File: src/rtl/m10k_arbiter.sv
// m10k_arbiter: round-robin sharing of one registered-read M10K port among NUM_REQ requesters.
// Defining M10K_ARB_LOCK_EN adds req_lock so a granted requester can keep priority for a burst.
module m10k_arbiter #(
  parameter int NUM_REQ = 3,
  parameter int ADDR_WIDTH = 8,
  parameter int DATA_WIDTH = 32,
  parameter int RD_LATENCY = 1
) (
  input  logic                                 clock,
  input  logic                                 reset_n,
  input  logic [NUM_REQ-1:0]                   req_valid,
  input  logic [NUM_REQ-1:0]                   req_write,
  input  logic [NUM_REQ-1:0][ADDR_WIDTH-1:0]   req_addr,
  input  logic [NUM_REQ-1:0][DATA_WIDTH-1:0]   req_wdata,
`ifdef M10K_ARB_LOCK_EN
  input  logic [NUM_REQ-1:0]                   req_lock,
`endif
  output logic [NUM_REQ-1:0]                   req_ready,
  output logic [NUM_REQ-1:0]                   rsp_valid,
  output logic [DATA_WIDTH-1:0]                rsp_data,
  output logic                                 mem_read,
  output logic                                 mem_write,
  output logic [ADDR_WIDTH-1:0]                mem_address,
  output logic [DATA_WIDTH-1:0]                mem_writedata,
  input  logic [DATA_WIDTH-1:0]                mem_readdata
);
  localparam int IW = $clog2(NUM_REQ);
  logic [IW-1:0] ptr, gidx, cand;
  logic found;
  logic [RD_LATENCY:0] tag_v;
  logic [RD_LATENCY:0][IW-1:0] tag_i;
`ifdef M10K_ARB_LOCK_EN
  logic locked;
`endif
  function automatic logic [IW-1:0] wrap_inc(input logic [IW-1:0] x);
    return (x == IW'(NUM_REQ - 1)) ? '0 : x + 1'b1;
  endfunction
  always_comb begin
    found = 1'b0;
    gidx = ptr;
    cand = ptr;
    for (int i = 0; i < NUM_REQ; i++) begin
      if (!found && req_valid[cand]) begin
        found = 1'b1;
        gidx = cand;
      end
      cand = wrap_inc(cand);
    end
    found = found & reset_n;
  end
  assign req_ready = NUM_REQ'(found) << gidx;
  // tag stage RD_LATENCY lines up with mem_readdata for the read issued RD_LATENCY+1 cycles earlier
  assign rsp_valid = NUM_REQ'(tag_v[RD_LATENCY]) << tag_i[RD_LATENCY];
  assign rsp_data = tag_v[RD_LATENCY] ? mem_readdata : '0;
  always_ff @(posedge clock) begin
    if (!reset_n) begin
      ptr <= '0;
      mem_read <= 1'b0;
      mem_write <= 1'b0;
      mem_address <= '0;
      mem_writedata <= '0;
      tag_v <= '0;
      tag_i <= '0;
`ifdef M10K_ARB_LOCK_EN
      locked <= 1'b0;
`endif
    end else begin
      mem_read <= found & ~req_write[gidx];
      mem_write <= found & req_write[gidx];
      if (found) mem_address <= req_addr[gidx];
      if (found && req_write[gidx]) mem_writedata <= req_wdata[gidx];
      tag_v <= {tag_v[RD_LATENCY-1:0], found & ~req_write[gidx]};
      tag_i <= {tag_i[RD_LATENCY-1:0], gidx};
`ifdef M10K_ARB_LOCK_EN
      locked <= found & req_lock[gidx];
      if (found) ptr <= req_lock[gidx] ? gidx : wrap_inc(gidx);
      else if (locked) ptr <= wrap_inc(ptr);
`else
      if (found) ptr <= wrap_inc(gidx);
`endif
    end
  end
endmodule

File: config.mk
export PLATFORM = asap7
export DESIGN_NAME = m10k_arbiter
export DESIGN_NICKNAME = d
export VERILOG_FILES = /design/src/rtl/m10k_arbiter.sv
export SDC_FILE = /design/constraint.sdc
export NUM_CORES = 1
export LEC_CHECK = 0
export BUFFER_PORTS_ARGS = -buffer_cell BUFx2_ASAP7_75t_R
export CAP_MARGIN = 40
export CORE_ASPECT_RATIO = 2
export CORE_UTILIZATION = 35
export CORNER = BC
export CTS_CLUSTER_SIZE = 16
export DETAILED_ROUTE_END_ITERATION = 6
export PLACE_DENSITY_LB_ADDON = 0.3
export SYNTH_ARGS = -nofsm -noshare
export SYNTH_HDL_FRONTEND = slang
export SYNTH_SLANG_ARGS = --single-unit
File: constraint.sdc
# times in ps, capacitances in fF
create_clock -name clock -period 330 [get_ports clock]
set_input_delay 49.5 -clock clock [delete_from_list [all_inputs] [get_ports clock]]
set_output_delay 49.5 -clock clock [all_outputs]
set_load 2 [all_outputs]
# Word-level counts from Yosys, hierarchy flattened
# Index checks and enable logic that the tools add are counted.
# totals
register_bits,50
input_bits,160
out_inout_bits,80
wordCells,50
# classes
n_addsub,3
order_cmp,4
eq_ne,3
shifts,2
n_mux,21
bitwise_logic,4
reduce_logical,5
# ops
operator,count
32-bit binary-select mux with 2-bit select,1
32-bit 2-to-1 mux,2
8-bit binary-select mux with 2-bit select,1
"2-bit by 3-bit less-than comparator with 1-bit output, second input constant",4
2-bit 2-to-1 mux,5
1-bit binary-select mux with 2-bit select,4
8-bit 2-to-1 mux,1
1-bit 2-to-1 mux,7
"2-bit by 1-bit adder with 2-bit output, second input constant",3
"2-bit equality test, second input constant",3
1-bit by 2-bit << shifter with 3-bit output,2
1-bit bitwise AND,3
1-bit logical AND,3
1-bit zero test,2
1-bit NOT,1

# Depth between registers and ports, before layout
# Gate-level depths: netlist (run 1).
# depth
depth_word,13
depth_mapped,10
ltp_nobuf,6

# Worst setup path before layout (run 1)
# Ideal clock, no wire load.
# synth_timing
kind,input-to-reg
startpoint,input req_valid[2]
endpoint,register mem_writedata[17]
arrival_time_ps,230.3
t_required_ps,314.8
setup_slack_ps,84.6
cell_stages,9
path_buffers,3
path_cell_list,BUFx3 OA21x2 NOR2x1 NOR2x1 OA211x2 BUFx6f AOI21x1 BUFx6f OA211x2
# synth_between
elab_chain_cells,12
# synth_rtl
element,line_no,text
start: declaration,11,"input logic [NUM_REQ-1:0] req_valid,"
1-bit binary-select mux with 2-bit select,43,if (!found && req_valid[cand]) begin
1-bit 2-to-1 mux (not written as such),43,
1-bit 2-to-1 mux,43,
1-bit zero test,43,
1-bit logical AND,43,
1-bit 2-to-1 mux,43,
1-bit zero test,43,
1-bit logical AND,43,
2-bit 2-to-1 mux,43,
1-bit binary-select mux with 2-bit select,71,if (found && req_write[gidx]) mem_writedata <= req_wdata[gidx];
1-bit 2-to-1 mux (not written as such),71,
1-bit logical AND,71,
end signal: assignment,71,
end: declaration,24,"output logic [DATA_WIDTH-1:0] mem_writedata,"
# Parallel ways exist; a longest one is shown, timed or not. The select of a mux whose other input is x is not followed.
# A chain may end at the register's enable or synchronous reset.

# Worst setup path in the final report (run 1)
# layout_timing
startpoint,register ptr[0]
endpoint,output req_ready[2]
# layout_between
elab_chain_cells,11
# layout_rtl
element,line_no,text
start: declaration,28,"logic [IW-1:0] ptr, gidx, cand;"
start signal: assignment,79,if (found) ptr <= wrap_inc(gidx);
branches (longest 10 deep; another with 2-bit by 1-bit adder with 2-bit output),--,
1-bit by 2-bit << shifter with 3-bit output *,51,assign req_ready = NUM_REQ'(found) << gidx;
end: declaration,18,"output logic [NUM_REQ-1:0] req_ready,"
# Every way passes the cells marked *. The select of a mux whose other input is x is not followed.

==> results.yml, run 1 <==
detailed_routing:
  dr.first_iter.drc_count: 39
  wl_m3_um: 784
  wl_per_cell_um: 2.14
  drt-total-wl_mm: 1.60
  drtPass1Iterations: 4
  dr.max_layer_used: "M5"
  drc: 0
  vias_per_cell: 6.27
  vias: 4679
  wl_m2_um: 505
  ant_nets: 0
  m4_length_um: 155
critical_path:
  crit_type: "reg2out"
  worstPathMaxFanout: 21
  cp.arrival_ps: 269
  critPathLaunchType: "flip-flop"
  cp_slowest_cell: "DFFHQNx1"
  critPathBufInv: 2
  crit_family: "simple AND/OR/NAND/NOR gates"
  worstPathRequired_ps: 281
  path_cells: "AO211x2 -> OA31x2 -> NAND2x2 -> NOR2x2 -> BUFx6f -> AND2x2 -> BUFx2"
  cpPeakStageDelay_ps: 55
  cp-end-kind: "primary output"
global_route:
  gr-total-overflow: 0
  grt_util_all_layers_pct: 9.32
  grt_pass1_vias: 4905
  grt_first_pass_wirelength_mm: 2.39
  grt_max_degree: 45
logic_synthesis:
  yosysWarnings: 1
  ys_ff_latch: 49
  synth.area.top_cells: "DFFHQNx1 (28%), AO211x2 (15%), OA211x2 (9.2%)"
  ys_async_sr_fraction_pct: 0
  yosysTopAreaCell: "DFFHQNx1"
  netlist.area_leader.share_pct: 27.6
  netlist_area_um2: 51.7
  ys_seq_area_share_pct: 27.6
  syn_inst: 403
  synth_commonest_cells: "INVx1 (50), DFFHQNx1 (49), OA211x2 (41), AND2x2 (40), AO21x1 (39)"
  mappedNetlistNets: 563
  yosysMostFrequentCell: "INVx1"
  avgSynthCellArea_um2: 0.128
  synthFlopType: "DFFHQNx1"
  synth_cell_type_count: 24
final_layout:
  fin_cells: 746
  num_antenna_cells: 0
  layout.nets: 780
  syn_to_final_growth_pct: 37.1
  layout-drive-gt1-share_pct: 62.6
  final_core_utilization_pct: 48.9
  final_cell_area_um2: 70.9
sta:
  slew_viol_final: 0
  setup_ws_ps: 11.1
  slew_headroom_pct: 54.3
  totalNegativeSetupSlack_ps: 0
  worst_slew_pin_slew_ps: 146
  fmax_mhz: 3140
  finalHoldViolations: 0
  finClkSkew_ps: 2.75
  finalCriticalPeriod_ps: 319
  post-route-period-util_pct: 96.6
  rsz0062_at_grt: "false"
  whs_ps: 26.3
  finalSetupViolCount: 0
power:
  comb_power_share_pct: 46.3
  switching_share_pct: 31.8
  power.internal_mw: 0.493
  total_power_mw: 0.723
  p_seq_share_pct: 37.4
  pwr_density_cell_mw_per_mm2: 10200
  switchingPower_mw: 0.230
  p_clk_share_pct: 16.3
  ir_drop_uv: 2700
  p_leak_nw: 40.1
placed_design:
  place_hpwl_mm: 1.32
  place_inst: 739
  portBuffers: 239
  place_ws_ps: 40.7
  placed_cell_area_um2: 70.2
  place.gp.congestion: 0.549
clock_network:
  cts_resized: 0
  path_clk_slew_ps: 20
  cts_setup_buffers: 0
  cts_buffers: 5
  tritoncts: "built"
  cts_hold_buf: 0
  cts_buffer_depth: 2
  clock-sinks: 49
  root_buffer: "BUFx4"
  clk_latency_ps: 43
  htree_levels: 2
run:
  drv_cap: 0
die:
  fp.dieW_um: 10.6
  start_util_pct: 35.6
  core_um2: 145
  dieArea_um2: 203
  row_count: 63
  ios: 240
  die_h_um: 19.2
run_status:
  status: "finished clean"
min_path:
  hold_class: "in2reg"
## power groups by stage
stage / Combinational [mW] / Sequential, mW / Clock [mW]
CTS: 0.337 / 0.271 / 0.120
global route: 0.350 / 0.271 / 0.125
floorplan: 0.250 / 0.278 / 0
global placement: 0.331 / 0.279 / 0
finish: 0.335 / 0.271 / 0.118
detailed placement: 0.336 / 0.279 / 0
## cells in the final DEF (no fill, tap or decap)
cell type | Yosys | final
BUFx2 | 27 | 240
INVx1 | 50 | 50
DFFHQNx1 | 49 | 49
OA211x2 | 41 | 41
AND2x2 | 40 | 40
AO21x1 | 39 | 39
AND3x1 | 38 | 38
AO22x1 | 34 | 34
AO211x2 | 33 | 33
BUFx3 | 6 | 12
OR3x1 | 8 | 8
NOR2x1 | 6 | 6
AO222x2 | 5 | 5
BUFx4 | 0 | 5
OA21x2 | 4 | 4
NAND2x1 | 3 | 3
AOI21x1 | 3 | 3
BUFx6f | 10 | 2
OR2x2 | 1 | 1
OA31x2 | 1 | 1
NAND2x2 | 1 | 1
NOR2x2 | 1 | 1
AND2x4 | 1 | 1
AO32x1 | 1 | 1
AO221x1 | 1 | 1
BUFx4f | 0 | 1
## final timing paths
| kind | from | endpoint | slack (ps) | cells past startpoint |
|---|---|---|---|---|
| hold / removal | req_write[2] | tag_v[0] | 26 | 3 |
| setup reg to reg | ptr[0] | mem_writedata[8] | 54 | 8 |
| setup / recovery | ptr[0] | req_ready[2] | 11 | 7 |
| hold reg to reg | tag_i[1] | tag_i[3] | 33 | 1 |
## final cells by class
| class | instances | area, µm² |
|---|---|---|
| Tap cell | 126 | 3.67 |
| Inverter | 50 | 2.19 |
| Multi-Input combinational cell | 261 | 31.3 |
| Fill cell | 823 | 74.2 |
| Timing Repair Buffer | 253 | 18.8 |
| Sequential cell | 49 | 14.3 |
| Clock buffer | 7 | 0.700 |
## kinds of logic after synthesis
| family | synth area share (%) |
|---|---|
| AOI/OAI and AO/OA | 43.4 |
| and+or+nand+nor | 17.1 |
| buffers and inverters | 11.9 |
| DFF | 27.6 |
## layer usage
metal  vias to the layer above  GRT usage [%]
M7                           -              0
M6                           0              0
M5                           0           5.61
M4                         136           2.73
M3                         341           20.3
M2                        2318           16.7
M1                        1884              -
## flip-flops by register name, summed over array words and instances (netlist names)
name           count
tag_v              2
tag_i              4
ptr                2
mem_write          1
mem_address        8
mem_writedata     32
## worst min-delay path: stages
cell and delay, ps:
BUFx2 13, AOI21x1 7, AND2x2 12
No activity file was read; power rests on OpenSTA's default activity.
==> run 2, diff against run 1 <==
--- a/config.mk
+++ b/config.mk
@@ -8,7 +8,7 @@
 export BUFFER_PORTS_ARGS = -buffer_cell BUFx2_ASAP7_75t_R
 export CAP_MARGIN = 40
 export CORE_ASPECT_RATIO = 2
-export CORE_UTILIZATION = 35
+export CORE_UTILIZATION = 50
 export CORNER = BC
 export CTS_CLUSTER_SIZE = 16
 export DETAILED_ROUTE_END_ITERATION = 6
==> run 2 against run 1 <==
  * Die area fell by 26%
  * Routed wire length down 7.0%
  * Clock power rose by 22%
  * Highest routed layer unchanged
==> results.yml, run 2 (synthesis gave the netlist of run 1 again) <==
run_status:
  status: "finished clean"
placed_design:
  place_inst: 715
  place_hpwl_mm: 1.22
  portBuffers: 239
  place.gp.congestion: 0.543
run:
  drv_cap: 0
final_layout:
  top_regs: "mem_writedata: 32 flops, mem_address: 8 flops, tag_i: 4 flops"
  num_antenna_cells: 0
  syn_to_final_growth_pct: 36.2
  layout_commonest_cell: "BUFx2"
  layout_common_cells: "BUFx2 (239), INVx1 (50), DFFHQNx1 (49)"
  layout-drive-gt1-share_pct: 62.5
  top_register: "mem_writedata"
  fin_cells: 723
  seq_area_um2: 14.3
  largest_reg_flops: 32
  final_core_utilization_pct: 70.4
  fill_cells: 546
  multi_input_area_um2: 31.3
  layout.nets: 778
clock_network:
  root_buffer: "BUFx4"
  clk_latency_ps: 44
  path_clk_slew_ps: 21
  cts_buffer_depth: 2
  tritoncts: "built"
  htree_levels: 2
  cts_hold_buf: 0
  cts_setup_buffers: 0
  clock-sinks: 49
  cts_buffers: 5
  cts_resized: 0
critical_path:
  regToRegStartpoint: "ptr[0]"
  worstPathRequired_ps: 281
  path_cells: "AO211x2 -> OA31x2 -> NAND2x2 -> BUFx3 -> AND2x2 -> BUFx2"
  crit_type: "reg2out"
  reg2reg_slack_ps: 43
  cp-end-kind: "primary output"
  worstPathMaxFanout: 36
  cp.arrival_ps: 267
  worst-r2r-cell-count: 8
  cp_slowest_cell: "DFFHQNx1"
  timing.rr.end: "mem_writedata[3]"
  critPathLaunchType: "flip-flop"
  cpPeakStageDelay_ps: 58
sta:
  finClkSkew_ps: 2.82
  worst_slew_pin_slew_ps: 145
  slew_headroom_pct: 54.7
  post-route-period-util_pct: 95.8
  totalNegativeSetupSlack_ps: 0
  rsz0062_at_grt: "false"
  finalHoldViolations: 0
  finalSetupViolCount: 0
  fmax_mhz: 3160
  finalCriticalPeriod_ps: 316
  slew_viol_final: 0
min_path:
  worst_hold_path.endpoint: "tag_v[0]"
  min_path_cells: 3
  hold_class: "in2reg"
  hp-start: "req_write[2]"
detailed_routing:
  wl_per_cell_um: 2.05
  drt-total-wl_mm: 1.49
  vias_per_cell: 6.60
  drtPass1Iterations: 4
  dr.first_iter.drc_count: 48
  vias: 4769
  drc: 0
  ant_nets: 0
global_route:
  grt_pass1_vias: 4764
  top_usage_layer: "M3"
  grt_util_all_layers_pct: 11.8
  grtUsagem2_pct: 20.8
  grt_first_pass_wirelength_mm: 2.25
  m4_usage_pct: 3.63
  grtUsagem3_pct: 26.7
  grt_max_degree: 45
  gr-total-overflow: 0
power:
  pwr_density_cell_mw_per_mm2: 10600
  p_leak_nw: 40.3
  ir_drop_uv: 3460
  total_power_mw: 0.747
die:
  start_util_pct: 51.7
  row_count: 52
  dieArea_um2: 151
  core_um2: 100
  die_h_um: 16.4
  ios: 240
  fp.dieW_um: 9.19
run 2: how the worst max path moves through the flow:
stage | depth (start not counted) | slack, ps | from | end
after floorplan | 9 | 85 | req_valid[2] | mem_writedata[17]
after global placement | 8 | 44 | req_valid[2] | mem_writedata[0]
after detailed placement | 8 | 40 | req_valid[2] | mem_writedata[3]
after CTS | 6 | 17 | ptr[0] | req_ready[1]
after global routing | 6 | 6 | ptr[0] | req_ready[1]
final | 6 | 14 | ptr[0] | req_ready[1]
run 2: report_power, final:
group	switching [mW]	internal, mW
clock network	0.0726	0.0715
registers	0.00901	0.261
logic	0.149	0.184
run 2: worst max-delay path: cells and delay by family, from the launching register on:
kind                   cells  cell delay, ps
AO/OA/AOI/OAI              2              65
flip-flops                 1              58
buffers and inverters      2              52
AND/OR/NAND/NOR            2              41
run 2: through the flow:
| step | hold WS [ps] | instance area (µm²) | setup WS (ps) |
|---|---|---|---|
| after floorplan | 32.8 | 51.7 | 84.6 |
| after global placement | 35.0 | 69.5 | 44.0 |
| after detailed placement | 34.9 | 69.5 | 40.5 |
| after CTS | 23.8 | 70.4 | 16.9 |
| after global routing | 23.4 | 70.4 | 5.89 |
| final | 24.8 | 70.4 | 13.9 |
run 2: metal layers:
metal,vias up,wire [µm]
M7,-,0
M6,0,0
M5,0,121
M4,119,159
M3,375,764
M2,2394,438
M1,1881,-
run 2: final cells by class:
type / instances / area share [%]
Timing Repair Buffer: 251 / 26.5
Tap cell: 104 / 4.31
Inverter: 50 / 3.10
Clock buffer: 8 / 1.39
Sequential cell: 49 / 20.3
Multi-Input combinational cell: 261 / 44.4
==> run 3, diff against run 2 <==
--- a/config.mk
+++ b/config.mk
@@ -5,10 +5,11 @@
 export SDC_FILE = /design/constraint.sdc
 export NUM_CORES = 1
 export LEC_CHECK = 0
+export ABC_AREA = 1
 export BUFFER_PORTS_ARGS = -buffer_cell BUFx2_ASAP7_75t_R
 export CAP_MARGIN = 40
 export CORE_ASPECT_RATIO = 2
-export CORE_UTILIZATION = 50
+export CORE_UTILIZATION = 53
 export CORNER = BC
 export CTS_CLUSTER_SIZE = 16
 export DETAILED_ROUTE_END_ITERATION = 6
==> run 3 against run 2 <==
  * Power rose to 3.1 times the previous value
  * Area after synthesis grew 22%
  * Critical path type unchanged
  * Flip-flop and latch count stayed put
  * Largest power group unchanged
  * Critical endpoint is now req_ready[0]
  * Combinational power grew to 5.2 times the previous value
  * Global-route usage grew 0.063 points
==> results.yml, run 3 <==
die:
  dieArea_um2: 169
  row_count: 56
  die_h_um: 17.4
  start_util_pct: 54.3
  ios: 240
  fp.dieW_um: 9.71
  core_um2: 116
power:
  total_power_mw: 2.30
  ir_drop_uv: 8050
  p_leak_nw: 53.6
  pwr_density_cell_mw_per_mm2: 27000
critical_path:
  reg2reg_slack_ps: 16
  worst-r2r-cell-count: 17
  timing.rr.end: "mem_writedata[15]"
  cp-endpoint: "req_ready[0]"
  startpoint: "ptr[1]"
  crit_type: "reg2out"
  cp-end-kind: "primary output"
  critPathLaunchType: "flip-flop"
  cp.arrival_ps: 275
  worstPathRequired_ps: 281
  regToRegStartpoint: "ptr[0]"
  worstPathMaxFanout: 7
final_layout:
  layout_common_cells: "BUFx2 (239), INVx1 (118), OAI21x1 (80)"
  layout.nets: 1003
  top_register: "mem_writedata"
  largest_reg_flops: 32
  fill_cells: 677
  layout_commonest_cell: "BUFx2"
  syn_to_final_growth_pct: 35.5
  top_regs: "mem_writedata: 32 flops, mem_address: 8 flops, tag_i: 4 flops"
  num_antenna_cells: 0
  layout-drive-gt1-share_pct: 45.3
global_route:
  grt_util_all_layers_pct: 11.8
  grt_pass1_vias: 5701
  grt_max_degree: 40
  grt_first_pass_wirelength_mm: 2.61
  gr-total-overflow: 0
sta:
  whs_ps: 14.9
  slew_viol_final: 0
  finalHoldViolations: 0
  finalCriticalPeriod_ps: 324
  finClkSkew_ps: 2.96
  fmax_mhz: 3090
  setup_ws_ps: 5.96
  finalSetupViolCount: 0
  totalNegativeSetupSlack_ps: 0
  post-route-period-util_pct: 98.2
  slew_headroom_pct: 52.6
  worst_slew_pin_slew_ps: 152
detailed_routing:
  wl_per_cell_um: 1.74
  drt-total-wl_mm: 1.67
  ant_nets: 0
  dr.first_iter.drc_count: 62
  vias_per_cell: 5.75
  drtPass1Iterations: 3
  vias: 5491
  drc: 0
logic_synthesis:
  ys_async_sr_fraction_pct: 0
  ys_ff_latch: 49
  netlist_area_um2: 63.0
  synth.area.top_cells: "DFFHQNx1 (23%), OAI21x1 (15%), NAND2x1 (11%)"
  synthFlopType: "DFFHQNx1"
  mappedNetlistNets: 749
  ys_seq_area_share_pct: 22.7
  synth_cell_type_count: 28
  netlist.area_leader.share_pct: 22.7
  syn_inst: 589
  avgSynthCellArea_um2: 0.107
  yosysMostFrequentCell: "INVx1"
  synth_commonest_cells: "INVx1 (118), OAI21x1 (80), NAND2x1 (77), NOR2x1 (70), AND2x2 (57)"
  yosysTopAreaCell: "DFFHQNx1"
  yosysWarnings: 1
clock_network:
  cts_buffer_depth: 2
  path_clk_slew_ps: 21
  cts_buffers: 5
  root_buffer: "BUFx4"
  htree_levels: 2
  clk_latency_ps: 43
  tritoncts: "built"
  clock-sinks: 49
placed_design:
  place_hpwl_mm: 1.37
  place.gp.congestion: 0.573
  portBuffers: 239
  place_ws_ps: 1.05
min_path:
  hold_class: "in2reg"
run_status:
  status: "finished clean"
run:
  drv_cap: 0
==> run 3: cell types whose count changed after synthesis, moves of 10 or more <==
cell | before | now
AO211x2 | 33 | 0
AND3x1 | 38 | 10
AOI22x1 | 0 | 10
NAND2x1 | 3 | 77
AO21x1 | 39 | 4
AND2x2 | 40 | 57
AND2x4 | 1 | 11
AOI21x1 | 3 | 39
AO22x1 | 34 | 1
OAI21x1 | 0 | 80
INVx1 | 50 | 118
NOR2x1 | 6 | 70
OA211x2 | 41 | 0
==> run 3: routing by layer <==
metal | vias up | track usage (%) | wire, µm
M1 | 2282 | - | -
M2 | 2676 | 21.7 | 503
M3 | 381 | 25.9 | 863
M4 | 152 | 3.01 | 142
M5 | 0 | 6.62 | 155
M6 | 0 | 0 | 0
M7 | - | 0 | 0
==> run 3: power by group <==
part / switching [mW] / internal (mW) / total, mW
Sequential: 0.0598 / 0.412 / 0.472
Clock: 0.0687 / 0.0478 / 0.116
Combinational: 0.969 / 0.747 / 1.72
Total: 1.10 / 1.21 / 2.30
==> run 3: through the flow <==
| step | area [µm²] | std cells | util, % |
|---|---|---|---|
| after detailed placement | 82.0 | 923 | 70.7 |
| after global routing | 85.3 | 955 | 73.6 |
| after floorplan | 63.0 | 589 | - |
| final | 85.3 | 955 | 73.6 |
| after CTS | 83.5 | 938 | 72.0 |
| after global placement | 82.0 | 923 | 70.7 |
==> run 3: how the worst min path moves through the flow <==
stage / start / endpoint / depth (start not counted)
after global placement: tag_i[1] / tag_i[3] / 1
final: req_addr[5] / mem_address[5] / 3
after global routing: req_addr[3] / mem_address[3] / 3
after floorplan: tag_i[0] / tag_i[2] / 1
after CTS: req_addr[5] / mem_address[5] / 3
after detailed placement: tag_i[0] / tag_i[2] / 1
==> run 3: final cells by class <==
class	count	area, µm²	area share (%)
Multi-Input combinational cell	384	40.2	47.1
Inverter	122	5.44	6.37
Tap cell	112	3.27	3.83
Clock buffer	7	0.700	0.820
Sequential cell	49	14.3	16.8
Timing Repair Buffer	281	21.5	25.1
==> run 3: worst max-delay path: stages (launching register included) <==
cell and delay (ps):
DFFHQNx2 52, BUFx6f 19, OR3x1 24, NAND2x2 14, NOR2x1 13, NAND2x1 20
OAI21x1 17, NAND2x2 18, NOR2x2 12, AND2x4 21, BUFx3 17
==> run 3: kinds of logic after synthesis <==
logic type	count (synthesis)	share of synthesized area, %
and+or+nand+nor	249	38.0
buffers and inverters	156	14.0
AOI/OAI and AO/OA	135	25.3
DFF	49	22.7
==> run 3: timing repair <==
item,4_1_cts,5_1_grt
gates resized for setup,4,9
pin swaps,4,8
hold buffers,0,0
setup buffers,8,17
setup endpoints to repair,3,12
